--- src/rtl/logic_unit.sv ---
// -----------------------------------------------------------------------------
// logic_unit
// Bitwise logic unit with a small in-order result buffer. Each accepted request
// computes one of eight bitwise operations on in0/in1 and queues the result and
// its all-zero flag. The consumer drains results in push order through a
// valid/ready handshake.
//
// Ports
//   clk        : clock, all state changes on the rising edge
//   reset      : synchronous active-high reset
//   in_valid   : request present on in0/in1/op
//   in_ready   : request accepted this cycle (buffer not full)
//   in0, in1   : operands A and B, WIDTH bits
//   op         : operation select (AND, OR, XOR, NOR, NAND, XNOR, ANDN, ORN)
//   out_valid  : out/zero hold a result (buffer not empty)
//   out_ready  : consumer takes the head result this cycle
//   out        : head result, WIDTH bits
//   zero       : head result is all zeros
//   count      : number of occupied buffer entries
// -----------------------------------------------------------------------------
module logic_unit #(
    parameter int unsigned WIDTH = 32,
    parameter int unsigned DEPTH = 2
) (
    input  logic                    clk,
    input  logic                    reset,
    input  logic                    in_valid,
    output logic                    in_ready,
    input  logic [WIDTH-1:0]        in0,
    input  logic [WIDTH-1:0]        in1,
    input  logic [2:0]              op,
    output logic                    out_valid,
    input  logic                    out_ready,
    output logic [WIDTH-1:0]        out,
    output logic                    zero,
    output logic [$clog2(DEPTH):0]  count
);

    localparam int unsigned PW = $clog2(DEPTH);
    localparam int unsigned CW = PW + 1;

    typedef enum logic [2:0] {
        OP_AND  = 3'b000,
        OP_OR   = 3'b001,
        OP_XOR  = 3'b010,
        OP_NOR  = 3'b011,
        OP_NAND = 3'b100,
        OP_XNOR = 3'b101,
        OP_ANDN = 3'b110,
        OP_ORN  = 3'b111
    } op_e;

    // Buffer storage: result plus its zero flag captured at push time
    logic [WIDTH-1:0] r_mem  [DEPTH];
    logic             r_zmem [DEPTH];

    logic [PW-1:0]    r_head;
    logic [PW-1:0]    r_tail;
    logic [CW-1:0]    r_count;
    logic             r_in_ready;
    logic             r_out_valid;
    logic [WIDTH-1:0] r_out;
    logic             r_zero;

    logic [WIDTH-1:0] w_res;
    logic             w_res_zero;
    logic             w_push;
    logic             w_pop;
    logic [PW-1:0]    w_head_nxt;
    logic [CW-1:0]    w_count_nxt;
    logic [WIDTH-1:0] w_head_data;
    logic             w_head_zero;

    // Bitwise operation datapath
    always_comb begin
        w_res = '0;
        case (op_e'(op))
            OP_AND:  w_res = in0 & in1;
            OP_OR:   w_res = in0 | in1;
            OP_XOR:  w_res = in0 ^ in1;
            OP_NOR:  w_res = ~(in0 | in1);
            OP_NAND: w_res = ~(in0 & in1);
            OP_XNOR: w_res = ~(in0 ^ in1);
            OP_ANDN: w_res = in0 & ~in1;
            OP_ORN:  w_res = in0 | ~in1;
            default: w_res = '0;
        endcase
    end

    assign w_res_zero = (w_res == '0);

    // Handshakes use only registered flags, so in_ready never sees out_ready
    assign w_push = in_valid & r_in_ready;
    assign w_pop  = r_out_valid & out_ready;

    // Next occupancy, next head pointer and the entry that will sit at the head
    always_comb begin
        w_count_nxt = r_count;
        if (w_push && !w_pop) begin
            w_count_nxt = r_count + CW'(1);
        end else if (!w_push && w_pop) begin
            w_count_nxt = r_count - CW'(1);
        end

        // DEPTH is a power of two, so PW-bit overflow is the modulo-DEPTH wrap
        w_head_nxt = w_pop ? (r_head + PW'(1)) : r_head;

        // With one entry left after a push, that entry is the one being pushed
        if (w_push && (w_count_nxt == CW'(1))) begin
            w_head_data = w_res;
            w_head_zero = w_res_zero;
        end else begin
            w_head_data = r_mem[w_head_nxt];
            w_head_zero = r_zmem[w_head_nxt];
        end
    end

    // Buffer state, pointers and registered handshake/output values
    always_ff @(posedge clk) begin
        if (reset) begin
            r_head      <= '0;
            r_tail      <= '0;
            r_count     <= '0;
            r_in_ready  <= 1'b1;
            r_out_valid <= 1'b0;
            r_out       <= '0;
            r_zero      <= 1'b1;
        end else begin
            if (w_push) begin
                r_mem[r_tail]  <= w_res;
                r_zmem[r_tail] <= w_res_zero;
                r_tail         <= r_tail + PW'(1);
            end
            r_head      <= w_head_nxt;
            r_count     <= w_count_nxt;
            r_in_ready  <= (w_count_nxt < CW'(DEPTH));
            r_out_valid <= (w_count_nxt != '0);
            // Output keeps its last value while the buffer is empty
            if (w_count_nxt != '0) begin
                r_out  <= w_head_data;
                r_zero <= w_head_zero;
            end
        end
    end

    assign in_ready  = r_in_ready;
    assign out_valid = r_out_valid;
    assign out       = r_out;
    assign zero      = r_zero;
    assign count     = r_count;

endmodule
--- config.mk ---
export PLATFORM = ihp-sg13g2
export DESIGN_NAME = logic_unit
export DESIGN_NICKNAME = d
export VERILOG_FILES = /design/src/rtl/logic_unit.sv
export SDC_FILE = /design/constraint.sdc
export NUM_CORES = 1
export LEC_CHECK = 0
export ABC_AREA = 1
export ABC_CLOCK_PERIOD_IN_PS = 1700
export BUFFER_PORTS_ARGS = -buffer_cell sg13g2_buf_2
export CAP_MARGIN = 20
export CORE_ASPECT_RATIO = 0.7
export CORE_MARGIN = 25
export CORE_UTILIZATION = 30
export CTS_CLUSTER_SIZE = 5
export DETAILED_ROUTE_END_ITERATION = 10
export GPL_ROUTABILITY_DRIVEN = 0
export GPL_TIMING_DRIVEN = 0
export PLACE_DENSITY = 0.43
export SYNTH_ARGS = -nofsm -noshare
export SYNTH_HDL_FRONTEND = slang
export SYNTH_SLANG_ARGS = --single-unit
--- constraint.sdc ---
create_clock -name clk -period 1.7 [get_ports clk]
set_input_delay 0.085 -clock clk [delete_from_list [all_inputs] [get_ports clk]]
set_output_delay 0.085 -clock clk [all_outputs]
set_load 0.03 [all_outputs]
# [Word-level counts from Yosys, hierarchy flattened]
# Memory sizes are Yosys's and may differ from the RTL's.
# Index checks and enable logic that the tools add are counted.
[classes] add_sub_neg=4 magnitude_cmp=1 eq_ne=8 mux=9 bitwise_logic=11 n_reduce_logical=8
[op_table] operator="32-bit case mux with 8 select lines" count=1
[op_table] operator="32-bit inverter" count=4
[op_table] operator="32-bit bitwise AND" count=2
[op_table] operator="32-bit bitwise OR" count=2
[op_table] operator="32-bit logical NOT" count=1
[op_table] operator="32-bit two-way mux" count=1
[op_table] operator="32-bit XOR" count=1
[op_table] operator="3-bit equality test, second input constant" count=4
[op_table] operator="3-bit by 2-bit equality test with 1-bit output, second input constant" count=2
[op_table] operator="1-bit two-way mux" count=5
[op_table] operator="2-bit two-way mux" count=2
[op_table] operator="3-bit by 1-bit equality test with 1-bit output, second input constant" count=1
[op_table] operator="1-bit logical AND" count=3
[op_table] operator="3-bit logical NOT" count=1
[op_table] operator="1-bit adder, second input constant" count=2
[op_table] operator="2-bit by 1-bit adder with 2-bit output, second input constant" count=1
[op_table] operator="1-bit bitwise AND" count=2
[op_table] operator="2-bit by 1-bit equality test with 1-bit output, second input constant" count=1
[op_table] operator="1-bit logical NOT" count=2
[op_table] operator="2-bit < comparator, second input constant" count=1
[op_table] operator="2-bit nonzero test" count=1
[op_table] operator="2-bit by 1-bit subtractor with 2-bit output, second input constant" count=1
[word_totals] register_bits=39 ram_bits=66 input_bits=71 output_inout_bits=37 word_cells=50 mem_count=2
[mem_list] name="r_mem" words=2 word_bits=32 rd=1 rd_ports_with_merged_regs=0 write_ports=1 line_no="54" source="logic [WIDTH-1:0] r_mem [DEPTH];"
[mem_list] name="r_zmem" words=2 word_bits=1 rd=1 rd_ports_with_merged_regs=0 write_ports=1 line_no="55" source="logic r_zmem [DEPTH];"

# [Depth between registers and ports, before layout]
# Gate-level depths: netlist of run 1.
[depth] word_depth=8 ltp_mapped=17 depth_no_buf=16

# [Least setup slack after synthesis of run 1]
# No wires, ideal clock.
[synth_timing] path_type="reg2reg" startpoint="register r_in_ready (netlist: in_ready)" endpoint="register r_out[22] (netlist: out[22])" setup_ns=0.119 t_arrival_ns=1.318 required_time_ns=1.581 path_slack_ns=0.263 path_stages_with_launch=11 n_path_buf=2 synth_period_minus_slack_ns=1.437 cell_sequence="dfrbpq_1 -> nand2_2 -> o21ai_1 -> nand2_1 -> xor2_1 -> nand2_2 -> nand2_1 -> buf_4 -> buf_2 -> a221oi_1 -> a21o_1"
[synth_via] elab_chain_len=8 word_cells_on_any_way=10 cone_classes="eq/ne (1); mux (3); bitwise (1); reduce/logical (5)"
[synth_lines] element="from (decl)" line_no="60" source="logic r_in_ready;"
[synth_lines] element="from (signal assigned)" line_no="136" source="r_in_ready <= (w_count_nxt < CW'(DEPTH));"
[synth_lines] element="1-bit bitwise AND *" line_no="93" source="assign w_push = in_valid & r_in_ready;"
[synth_lines] element="1-bit logical NOT" line_no="101" source="end else if (!w_push && w_pop) begin"
[synth_lines] element="1-bit logical AND" line_no="101"
[synth_lines] element="2-bit two-way mux" line_no="101"
[synth_lines] element="2-bit two-way mux" line_no="99" source="if (w_push && !w_pop) begin"
[synth_lines] element="2-bit by 1-bit equality test with 1-bit output" line_no="109" source="if (w_push && (w_count_nxt == CW'(1))) begin"
[synth_lines] element="1-bit logical AND" line_no="109"
[synth_lines] element="32-bit two-way mux" line_no="109"
[synth_lines] element="to (signal assigned)" line_no="140" source="r_out <= w_head_data;"
[synth_lines] element="to (decl)" line_no="62" source="logic [WIDTH-1:0] r_out;"
# Mark *: on every way between the ends. The rest lies on a longest branch, timed or not.
# A chain may end at the register's enable or synchronous reset.

# [Worst setup path in the final report of run 1]
[layout_timing] startpoint="input op[0]" endpoint="register r_zero (netlist: zero)"
[layout_via] elab_chain_len=4 word_cells_on_any_way=11 cone_classes="eq/ne (7); mux (2); reduce/logical (2)"
[layout_lines] element="from (decl)" line_no="31" source="input logic [2:0] op,"
[layout_lines] element="3-bit equality test (tied with other cells)" line_no="77" source="case (op_e'(op))"
[layout_lines] element="32-bit case mux with 8 select lines *" line_no="77"
[layout_lines] element="32-bit logical NOT *" line_no="90" source="assign w_res_zero = (w_res == '0);"
[layout_lines] element="1-bit two-way mux *" line_no="109"
[layout_lines] element="to (signal assigned)" line_no="141" source="r_zero <= w_head_zero;"
[layout_lines] element="to (decl)" line_no="63" source="logic r_zero;"
# Marked as above.

==> impl_results.md, run 1 <==
- Outcome: finished, violations left
- Violated checks: fanout limit
- Max Cap Violations: 0
- CP endpoint kind: flip-flop
- Req. time, crit path: 1880 ps
- H-tree depth: 4
- Fin crit period: about 1600 ps
- Number of global-route vias before repair: around 6700
- Worst EP arrival: 1750 ps
- Clock-pin slew on the worst setup and hold paths: 30 ps
- Period utilisation layout: ~92%
- Pint: 8.09 mW
- Comb pwr share: a little under two fifths
- First-pass GRT wire length: 50.1 mm
- Num rows: 43
- RSZ-0062 raised after global routing: true
- Final hold violation count: 0
- Power density cells: 769 nW/um^2
- Yosys top cell area share: roughly 43%
- # fillers: around 2500
- Antenna violations before repair: 0
- Core area: between 30000 and 40000 sq um
- WL per Instance: 29.0 um
- CTS tree: built
- Post-Syn Area: between 10000 and 15000 sq um
- Initial Util: roughly 31%
- # clock sinks: approximately 110
- Ys Warns: 1
- Final #Nets: 1231
- Worst setup SP type: input port
- Largest net degree at the start of global routing: 17
- Layout area overhead: 28.0%
- Final Hold Slack: 43.2 ps
- Die ar.: 62600 sq um
- Fmax: 637 MHz
- DRT iter0 DRCs: 229
- Die Y: between 200 and 250 um
- Yosys reg bits: 105
- DR WL Metal4: 310 um
- Most common cell after layout, fill and taps aside: buf_2
- Tap Cells: 0
- Peak supply drop: 0.0105 V
- Post-layout util: 39.6%
- Setup violations, final: 0
- P_sw: approximately 3.7 mW
- Multi-input gate area: 5650 sq um
- CTS root buffer: buf_8
- Top cells by area, synth: dfrbpq_1 (43%), a21oi_1 (8.4%), nor2_1 (7.6%), o21ai_1 (5.3%), nand2_1 (4.8%)
- DR vias: 6300
- Max-slew violations: 0
- Worst skew pair latency: 300 ps
- Final HPWL DP: 27.6 mm
- CTS Buf Count: 17
- Metal2 Wirelength: 16.3 mm
- Final setup TNS: 0 ps
- Drt total wl: 33.8 mm
- Final Skew: between 7 and 8 ps
- Port Buffer Count: approximately 110
- Cell accounting for the most synthesized area: dfrbpq_1
- Sw Ratio: around 31%
- Reg area: between 5000 and 6000 sq um
- N_diodes: 0
- Final setup margin: 130 ps
- Clock group share of total power: 18.6%
- Worst-Margin Slew: 286 ps
- Average size of a mapped cell: roughly 14 sq um
- CP delay by family, top: simple AND/OR/NAND/NOR gates
- Routed vias/inst: 5.41
- Gr usage total: roughly 7.1%
- Slowest Stage Delay on Critical Path: approximately 190 ps
- Clk buf depth: 2
- Crit Path Class: in -> reg
- Crit-path cells: buf_2, inv_4, nand2_1, nor2_1, buf_4, buf_1, nor2_2, buf_8, buf_8, buf_4, nand2b_2, nor3_2, nor2_1, nor2_2, nand2_1, nor2_2, nand3_1, buf_4, nand2_2, nand2_2, nand2_2
- Share of cells above drive strength 1: 25.0%
- Critical path's slowest cell: buf_1
- CP Buf/Inv Count: 8
- Die width: 289 um
- Cell count after synthesis: 855
- Static Leak: 1530 nW
- Gr ovfl total: 0
- First-pass DRT Iterations: 4
- Place WS: -704 ps
- # IOs: 108
- Antenna Nets Post-Route: 0
- Most frequent cells in the layout: buf_2 (136), nor2_1 (118), a21oi_1 (108)
- Seq/Total Area, Yosys: 43.1%
- Hold/Removal Path Class: in -> reg
- Max-slew headroom: 88.6%
- Metal3 WL: 17.2 mm
- Residual DRC: 0
- Yosys cell types: 30
- Pins over their fanout limit: 1
- Flop pwr share: 44.6%
- Crit-path max FO: 8
## registers in the layout, indices dropped and copies added (netlist names)
| signal | cells |
|---|---|
| count | 2 |
| in_ready | 1 |
| out | 32 |
| out_valid | 1 |
| r_head | 1 |
| r_mem | 64 |
| r_tail | 1 |
| r_zmem | 2 |
| zero | 1 |
## power by group through the flow
stage / registers, mW / logic, mW / clock network, mW
3_3_place_gp: 5.29 / 3.85 / 0
2_1_floorplan: 5.51 / 2.24 / 0
5_1_grt: 5.33 / 4.86 / 2.31
4_1_cts: 5.25 / 4.19 / 2.22
3_5_place_dp: 5.28 / 4.02 / 0
6_report: 5.25 / 4.33 / 2.19
## metrics by stage
stage	instances	instance area (sq um)	total power, mW
after floorplan	959	12700	7.75
after global placement	1065	13700	9.14
after detailed placement	1119	14100	9.30
after CTS	1153	15000	11.7
after global routing	1165	15300	12.5
final	1165	15300	11.8
## synth_stat cells
cell type    n
a21oi_1    110
inv_1       81
nand2b_1    36
xnor2_1      2
buf_1       23
nand2_1     79
a21o_1      17
nand3_1     39
buf_4        9
nor2_2      14
a22oi_1      5
inv_2        2
a221oi_1    12
o21ai_1     70
nor3_1      23
xor2_1       2
dfrbpq_1   105
and2_1       1
buf_16       2
inv_4        4
tiehi        1
nand2b_2     6
buf_8        9
nor2_1     125
mux2_1       5
a21oi_2      6
nand4_1      6
nand2_2     40
buf_2       11
nor3_2      10
## logic make-up after synthesis
logic type | count (synthesis) | share of synthesized area [%]
simple gates | 379 | 27.5
compound gates | 220 | 18.1
buf+inv | 141 | 10.0
flops | 105 | 43.1
mux | 5 | 0.759
xor+xnor | 4 | 0.486
other cells | 1 | 0.0608
## layout make-up
type	instances	area share [%]
Clock buffer	17	4.90
Sequential cell	105	33.6
Inverter	87	3.26
Multi-Input combinational cell	608	37.0
Buffer	53	4.62
Timing Repair Buffer	183	11.4
Clock inverter	7	0.249
Tie cell	105	4.98
## metal layers
metal | up-vias | part of all wire [%] | GRT usage, %
Metal5 | - | 0.021 | 0
Metal4 | 2 | 0.92 | 0
Metal3 | 59 | 51 | 13.3
Metal2 | 2839 | 48 | 15.0
Metal1 | 3400 | - | -
## repair_timing
action,in CTS,in global routing
setup buffers,10,13
resized for setup,33,43
pin swaps,6,10
setup endpoints to repair,45,54
hold buffers,0,0
## worst paths after layout
kind                            startpoint      endpoint  slack, ps  depth (start not counted)
worst min-delay path                 reset       out[13]         40                          3
worst max register to register    in_ready  r_mem[1][23]        140                          9
worst max-delay path                 op[0]          zero        130                         21
worst min register to register     out[28]       out[28]        290                          2
## worst min-delay path, stage by stage
cell and delay (ps):
buf_2 70, buf_1 100, nor2_1 50
Power figures use the tool's default switching activity.
==> inputs of run 2 (changes only) <==
- CORE_UTILIZATION: 30 -> 58
- GPL_ROUTABILITY_DRIVEN: 0 -> 1
- PLACE_DENSITY: 0.43 -> 0.78
==> run 2 against run 1 <==
Effect of this change: the flow still finishes with violations (fanout limit); core utilization is 37 points higher; count of clock-buffer cells in the layout unchanged; sequential power barely moved; global-route usage up 3.8 points; clock skew decreased by 0.76 ps; die area shrank 40%; power up 1.7%; final cell count increased by 0.86%.
==> impl_results.md, run 2 (synthesized netlist as in run 1, its figures left out) <==
- DR vias: 6796
- Critical path depth: 14
- Outcome: finished, violations left
- Most common cell after layout, fill and taps aside: buf_2
- Crit-path max FO: 7
- Total placed cells including tap cells: 1119
- Setup violations, final: 0
- First-pass DRT Iterations: 5
- Placed cell area: around 14000 sq um
- Hold/Removal Path Class: in -> reg
- Core area: 20000 sq um
- Final Hold Slack: 41.4 ps
- Clk buf depth: 2
- CP Buf/Inv Count: 6
- Worst R2R Setup Slack: 80 ps
- Share of cells above drive strength 1: around 25%
- Layout area overhead: 29.1%
- Worst path most repeated cell: nand2_2
- Antenna violations before repair: 0
- Final std cells w/o fill: 1175
- # fillers: 893
- Fin crit period: ~1600 ps
- Worst-Margin Slew: 256 ps
- CTS tree: built
- Max-slew headroom: 89.8%
- Residual DRC: 0
- Final HPWL DP: 24.5 mm
- Metal2 Track Usage GR: 24.7%
- Critical R2R Capture: out[15]
- Metal4 global-route usage: 0.165%
- Largest Register: r_mem
- Final #Nets: 1241
- Static Leak: between 300 and 400 nW
- Fmax: 616 MHz
- Gpl congestion: around 0.54
- Port Buffer Count: 106
- Post-layout util: 77.0%
- End of the critical path: out[15]
- Violated checks: fanout limit
- Critical path's slowest cell: dfrbpq_2
- Initial Util: 59.7%
- Tap Cells: 0
- CP endpoint kind: flip-flop
- Max reg flops: between 60 and 70
- Metal3 usage: between 10% and 20%
- Peak supply drop: 0.0132 V
- Worst setup SP type: flip-flop
- WL per Instance: 26.7 um
- Most frequent cells in the layout: buf_2 (138), nor2_1 (119), a21oi_1 (109)
- Die ar.: about 38000 sq um
- DRT iter0 DRCs: 548
- N_diodes: 0
- Worst Reg-to-Reg Cells: 14
- Die width: about 220 um
- # clock sinks: about 110
- Crit Path Class: reg -> reg
- Drt total wl: 31.3 mm
- Worst setup path startpoint: in_ready
- Final setup TNS: 0 ps
- Req. time, crit path: ~1900 ps
- Most Crowded Layer GR: Metal2
- CP delay by family, top: buffers and inverters
- CTS root buffer: buf_8
- CTS Buf Count: 17
- Slowest Stage Delay on Critical Path: between 150 and 200 ps
- First-pass GRT wire length: 46.4 mm
- Gr usage total: between 10 and 15%
- Power density cells: 776 nW/um^2
- Clock-pin slew on the worst setup and hold paths: 30 ps
- Final hold violation count: 0
- Crit-path cells: nand2_2, buf_4, inv_4, o21ai_1, nand2_1, xor2_1, nand2_2, buf_8, nand2_2, buf_8, buf_16, buf_1, a221oi_1, a21o_1
- Worst EP arrival: 1800 ps
- Routed vias/inst: 5.78
- Num rows: 31
- Final Instance Area: 15400 sq um
- Antenna Nets Post-Route: 0
- Largest net degree at the start of global routing: 17
- Max Cap Violations: 0
- Die Y: 170 um
- # IOs: 108
- Period utilisation layout: 95.6%
- Max-slew violations: 0
- Number of global-route vias before repair: 6681
- Final Skew: approximately 6.3 ps
- RSZ-0062 raised after global routing: true
- Pins over their fanout limit: 1
- Worst skew pair latency: 290 ps
- H-tree depth: 4
- Gr ovfl total: 0
- R2R Path Start: in_ready
[run 2: worst min-delay path, delay by kind of cell]
kind | cells | cell delay (ps)
simple gates | 1 | 50
buf+inv | 2 | 170
[run 2: final cells by class]
| cell class | instances | area, sq um | share of cell area, % |
|---|---|---|---|
| buffer | 54 | 760 | 4.93 |
| clock buffer | 17 | 749 | 4.86 |
| clock inverter | 7 | 38.1 | 0.247 |
| inverter | 87 | 501 | 3.25 |
| multi-input combinational | 608 | 5650 | 36.6 |
| sequential | 105 | 5150 | 33.4 |
| tie | 105 | 762 | 4.94 |
| timing repair buffer | 192 | 1820 | 11.8 |
[run 2: how the worst min path moves through the flow]
| stage | from | endpoint | slack (ps) | depth (start not counted) |
|---|---|---|---|---|
| after global placement | out[17] | out[17] | 280 | 2 |
| final | reset | out[13] | 40 | 3 |
| after global routing | reset | out[13] | 30 | 3 |
| after detailed placement | out[17] | out[17] | 280 | 2 |
| after floorplan | reset | out[0] | 240 | 3 |
| after CTS | reset | out[13] | 20 | 3 |
[run 2: power by group]
| part | total (mW) | internal (mW) | switching [mW] |
|---|---|---|---|
| Combinational | 4.54 | 1.92 | 2.62 |
| Clock | 2.14 | 1.42 | 0.723 |
| Sequential | 5.28 | 4.91 | 0.372 |
| Total | 12.0 | 8.25 | 3.72 |
[run 2: per-stage QoR]
stage / setup WS (ps) / power (mW)
6_report: 75.3 / 12.0
5_1_grt: -22.0 / 12.5
4_1_cts: 2.88 / 11.4
3_5_place_dp: -609 / 9.11
3_3_place_gp: 49.9 / 8.84
2_1_floorplan: 263 / 7.75
[run 2: per-layer routing]
metal   share of wire (%)  wire length (um)
Metal2                 47             14800
Metal3                 48             15100
Metal4                4.7              1460
Metal5               0.11                34
[run 2: timing repair]
action	in CTS	in global routing
setup buffers	7	26
resized for setup	23	49
pin swaps	7	10
hold buffers	0	0
setup endpoints to repair	35	53
==> inputs of run 3 (changes only) <==
- ABC_CLOCK_PERIOD_IN_PS: 1700 -> 1800
- clock period: 1.7 -> 1.8 ns (I/O delays scaled with it)
==> run 3 against run 2 <==
Effect of this change: the run still ends with fanout limit unresolved; power fell by 9.7%; core utilization decreased by 2.0 points; critical path depth decreased by 1; die area is the same; clock skew is 1.6 ps higher; sequential share of layout area grew 0.89 points; hold slack gained 16 ps; final cell count is 2.0% lower; setup slack better by 18 ps; design area decreased by 2.6%; global-route usage is essentially flat; via count shrank 2.7%; critical endpoint is now out[26]; largest cell class unchanged; largest power group unchanged.
==> impl_results.md, run 3 (synthesized netlist as in run 1, its figures left out) <==
- First-pass DRT Iterations: 5
- Final #Nets: 1217
- Metal3 WL: 14.9 mm
- DR vias: 6614
- Metal4 global-route usage: less than 1%
- Outcome: finished, violations left
- Port Buffer Count: ~110
- Number of global-route vias before repair: 6677
- Pins over their fanout limit: 1
- Most Crowded Layer GR: Metal2
- Fmax: a little under 600 MHz
- Critical R2R Capture: out[26]
- Final std cells w/o fill: 1151
- Setup violations, final: 0
- Share of cells above drive strength 1: 23.5%
- Metal2 Wirelength: 14.3 mm
- Drt total wl: between 30 and 40 mm
- Worst setup SP type: flip-flop
- Fin crit period: 1710 ps
- Hold Crit Start: reset
- Worst skew pair latency: 300 ps
- Final Hold Slack: 57.6 ps
- Largest Register: r_mem
- Num rows: 31
- Metal3 usage: around a fifth
- Peak supply drop: ~0.012 V
- Place WS: -514 ps
- Max Cap Violations: 0
- Gr usage total: 10.8%
- Worst R2R Setup Slack: 90 ps
- DRT iter0 DRCs: approximately 560
- Final hold violation count: 0
- RSZ-0062 raised after global routing: true
- R2R Path Start: in_ready
- Largest net degree at the start of global routing: 17
- CTS Buf Count: 17
- Violated checks: fanout limit
- Most frequent cells in the layout: buf_2 (136), nor2_1 (120), a21oi_1 (109)
- Final HPWL DP: 24.5 mm
- DR WL Metal4: 1.16 mm
- Hold/Removal Path Class: in -> reg
- Routed vias/inst: 5.75
- First-pass GRT wire length: 46.3 mm
- Die width: about 220 um
- Most common cell after layout, fill and taps aside: buf_2
- Req. time, crit path: 1980 ps
- Tap Cells: 0
- Clk buf depth: 2
- CP endpoint kind: flip-flop
- Worst-Margin Slew: approximately 260 ps
- CP Buf/Inv Count: 5
- Max reg flops: 64
- Final Skew: 7.81 ps
- Gpl congestion: between 0.5 and 0.6
- Slowest Stage Delay on Critical Path: 200 ps
- Die ar.: 37700 sq um
- Hold path depth: 3
- Crit-path max FO: 8
- Antenna Nets Post-Route: 0
- H-tree depth: 4
- Layout area overhead: 25.8%
- Crit Path Class: reg -> reg
- Power density cells: 720 nW/um^2
- Crit-path cells: nand2_2, o21ai_1, nand2_1, xor2_1, nand2_2, buf_4, nand2_2, buf_4, buf_4, buf_4, buf_8, a221oi_1, a21o_1
- Residual DRC: 0
- N_diodes: 0
- Antenna violations before repair: 0
- Die Y: 170 um
- Critical path's slowest cell: dfrbpq_2
- # clock sinks: 105
- WL per Instance: 26.5 um
- CTS tree: built
- Gr ovfl total: 0
- Static Leak: 413 nW
- Clock-pin slew on the worst setup and hold paths: about 30 ps
- Core area: 20000 sq um
- Metal2 Track Usage GR: 24.5%
- Max-slew violations: 0
- Final setup margin: 93.1 ps
- Worst hold path endpoint: out[13]
- Total placed cells including tap cells: 1119
- Initial Util: 59.7%
- Period utilisation layout: between 90% and 100%
- Max-slew headroom: between 80% and 90%
- # IOs: 108
- CTS root buffer: buf_8
- Worst EP arrival: 1890 ps
- Worst Reg-to-Reg Cells: 13
- CP delay by family, top: buffers and inverters
- Worst path most repeated cell: buf_4
- Pwr Total: 10.8 mW
run 3: cell type report:
| class | count | area (sq um) |
|---|---|---|
| multi-input combinational | 608 | 5630 |
| sequential | 105 | 5150 |
| fill | 932 | 5000 |
| timing repair buffer | 168 | 1490 |
| tie | 105 | 762 |
| clock buffer | 17 | 749 |
| buffer | 54 | 706 |
| inverter | 87 | 501 |
| clock inverter | 7 | 38.1 |
run 3: worst max-delay path by stage:
stage	startpoint	endpoint	slack, ps	cells after the start
after detailed placement	op[2]	out[26]	-510	15
after CTS	op[0]	zero	30	21
after global placement	in_ready	out[26]	150	10
final	in_ready	out[26]	90	13
after global routing	op[2]	zero	-6	20
after floorplan	in_ready	out[22]	360	10
run 3: where the power goes:
group          internal [mW]  switching (mW)
sequential              4.64           0.343
combinational           1.47            2.33
clock                   1.34           0.684
total                   7.45            3.36
run 3: metrics by stage:
| step | utilization, % | setup TNS, ps | instance area, sq um |
|---|---|---|---|
| floorplan | - | 0 | 12700 |
| global route | 75.0 | -6.23 | 15000 |
| finish | 75.0 | 0 | 15000 |
| CTS | 74.6 | 0 | 14900 |
| global placement | 68.2 | 0 | 13700 |
| detailed placement | 70.2 | -9890 | 14100 |
run 3: worst reg2reg max path, delay by kind of cell, from the launching register on:
family / cells / stage delay [ps]
AND/OR/NAND/NOR: 4 / 310
buffers and inverters: 5 / 520
AO/OA/AOI/OAI: 3 / 420
XOR/XNOR: 1 / 140
flip-flops: 1 / 200
run 3: layer usage:
layer / share of wire, % / vias to the layer above
Metal4: 3.8 / 11
Metal1: - / 3368
Metal3: 49 / 216
Metal2: 47 / 3019
Metal5: 0.28 / -
run 3: timing repair:
item,in CTS,in global routing
resized for setup,14,24
setup buffers,7,1
endpoints found under the setup margin,23,21
pin swaps,6,3
hold buffers,0,0
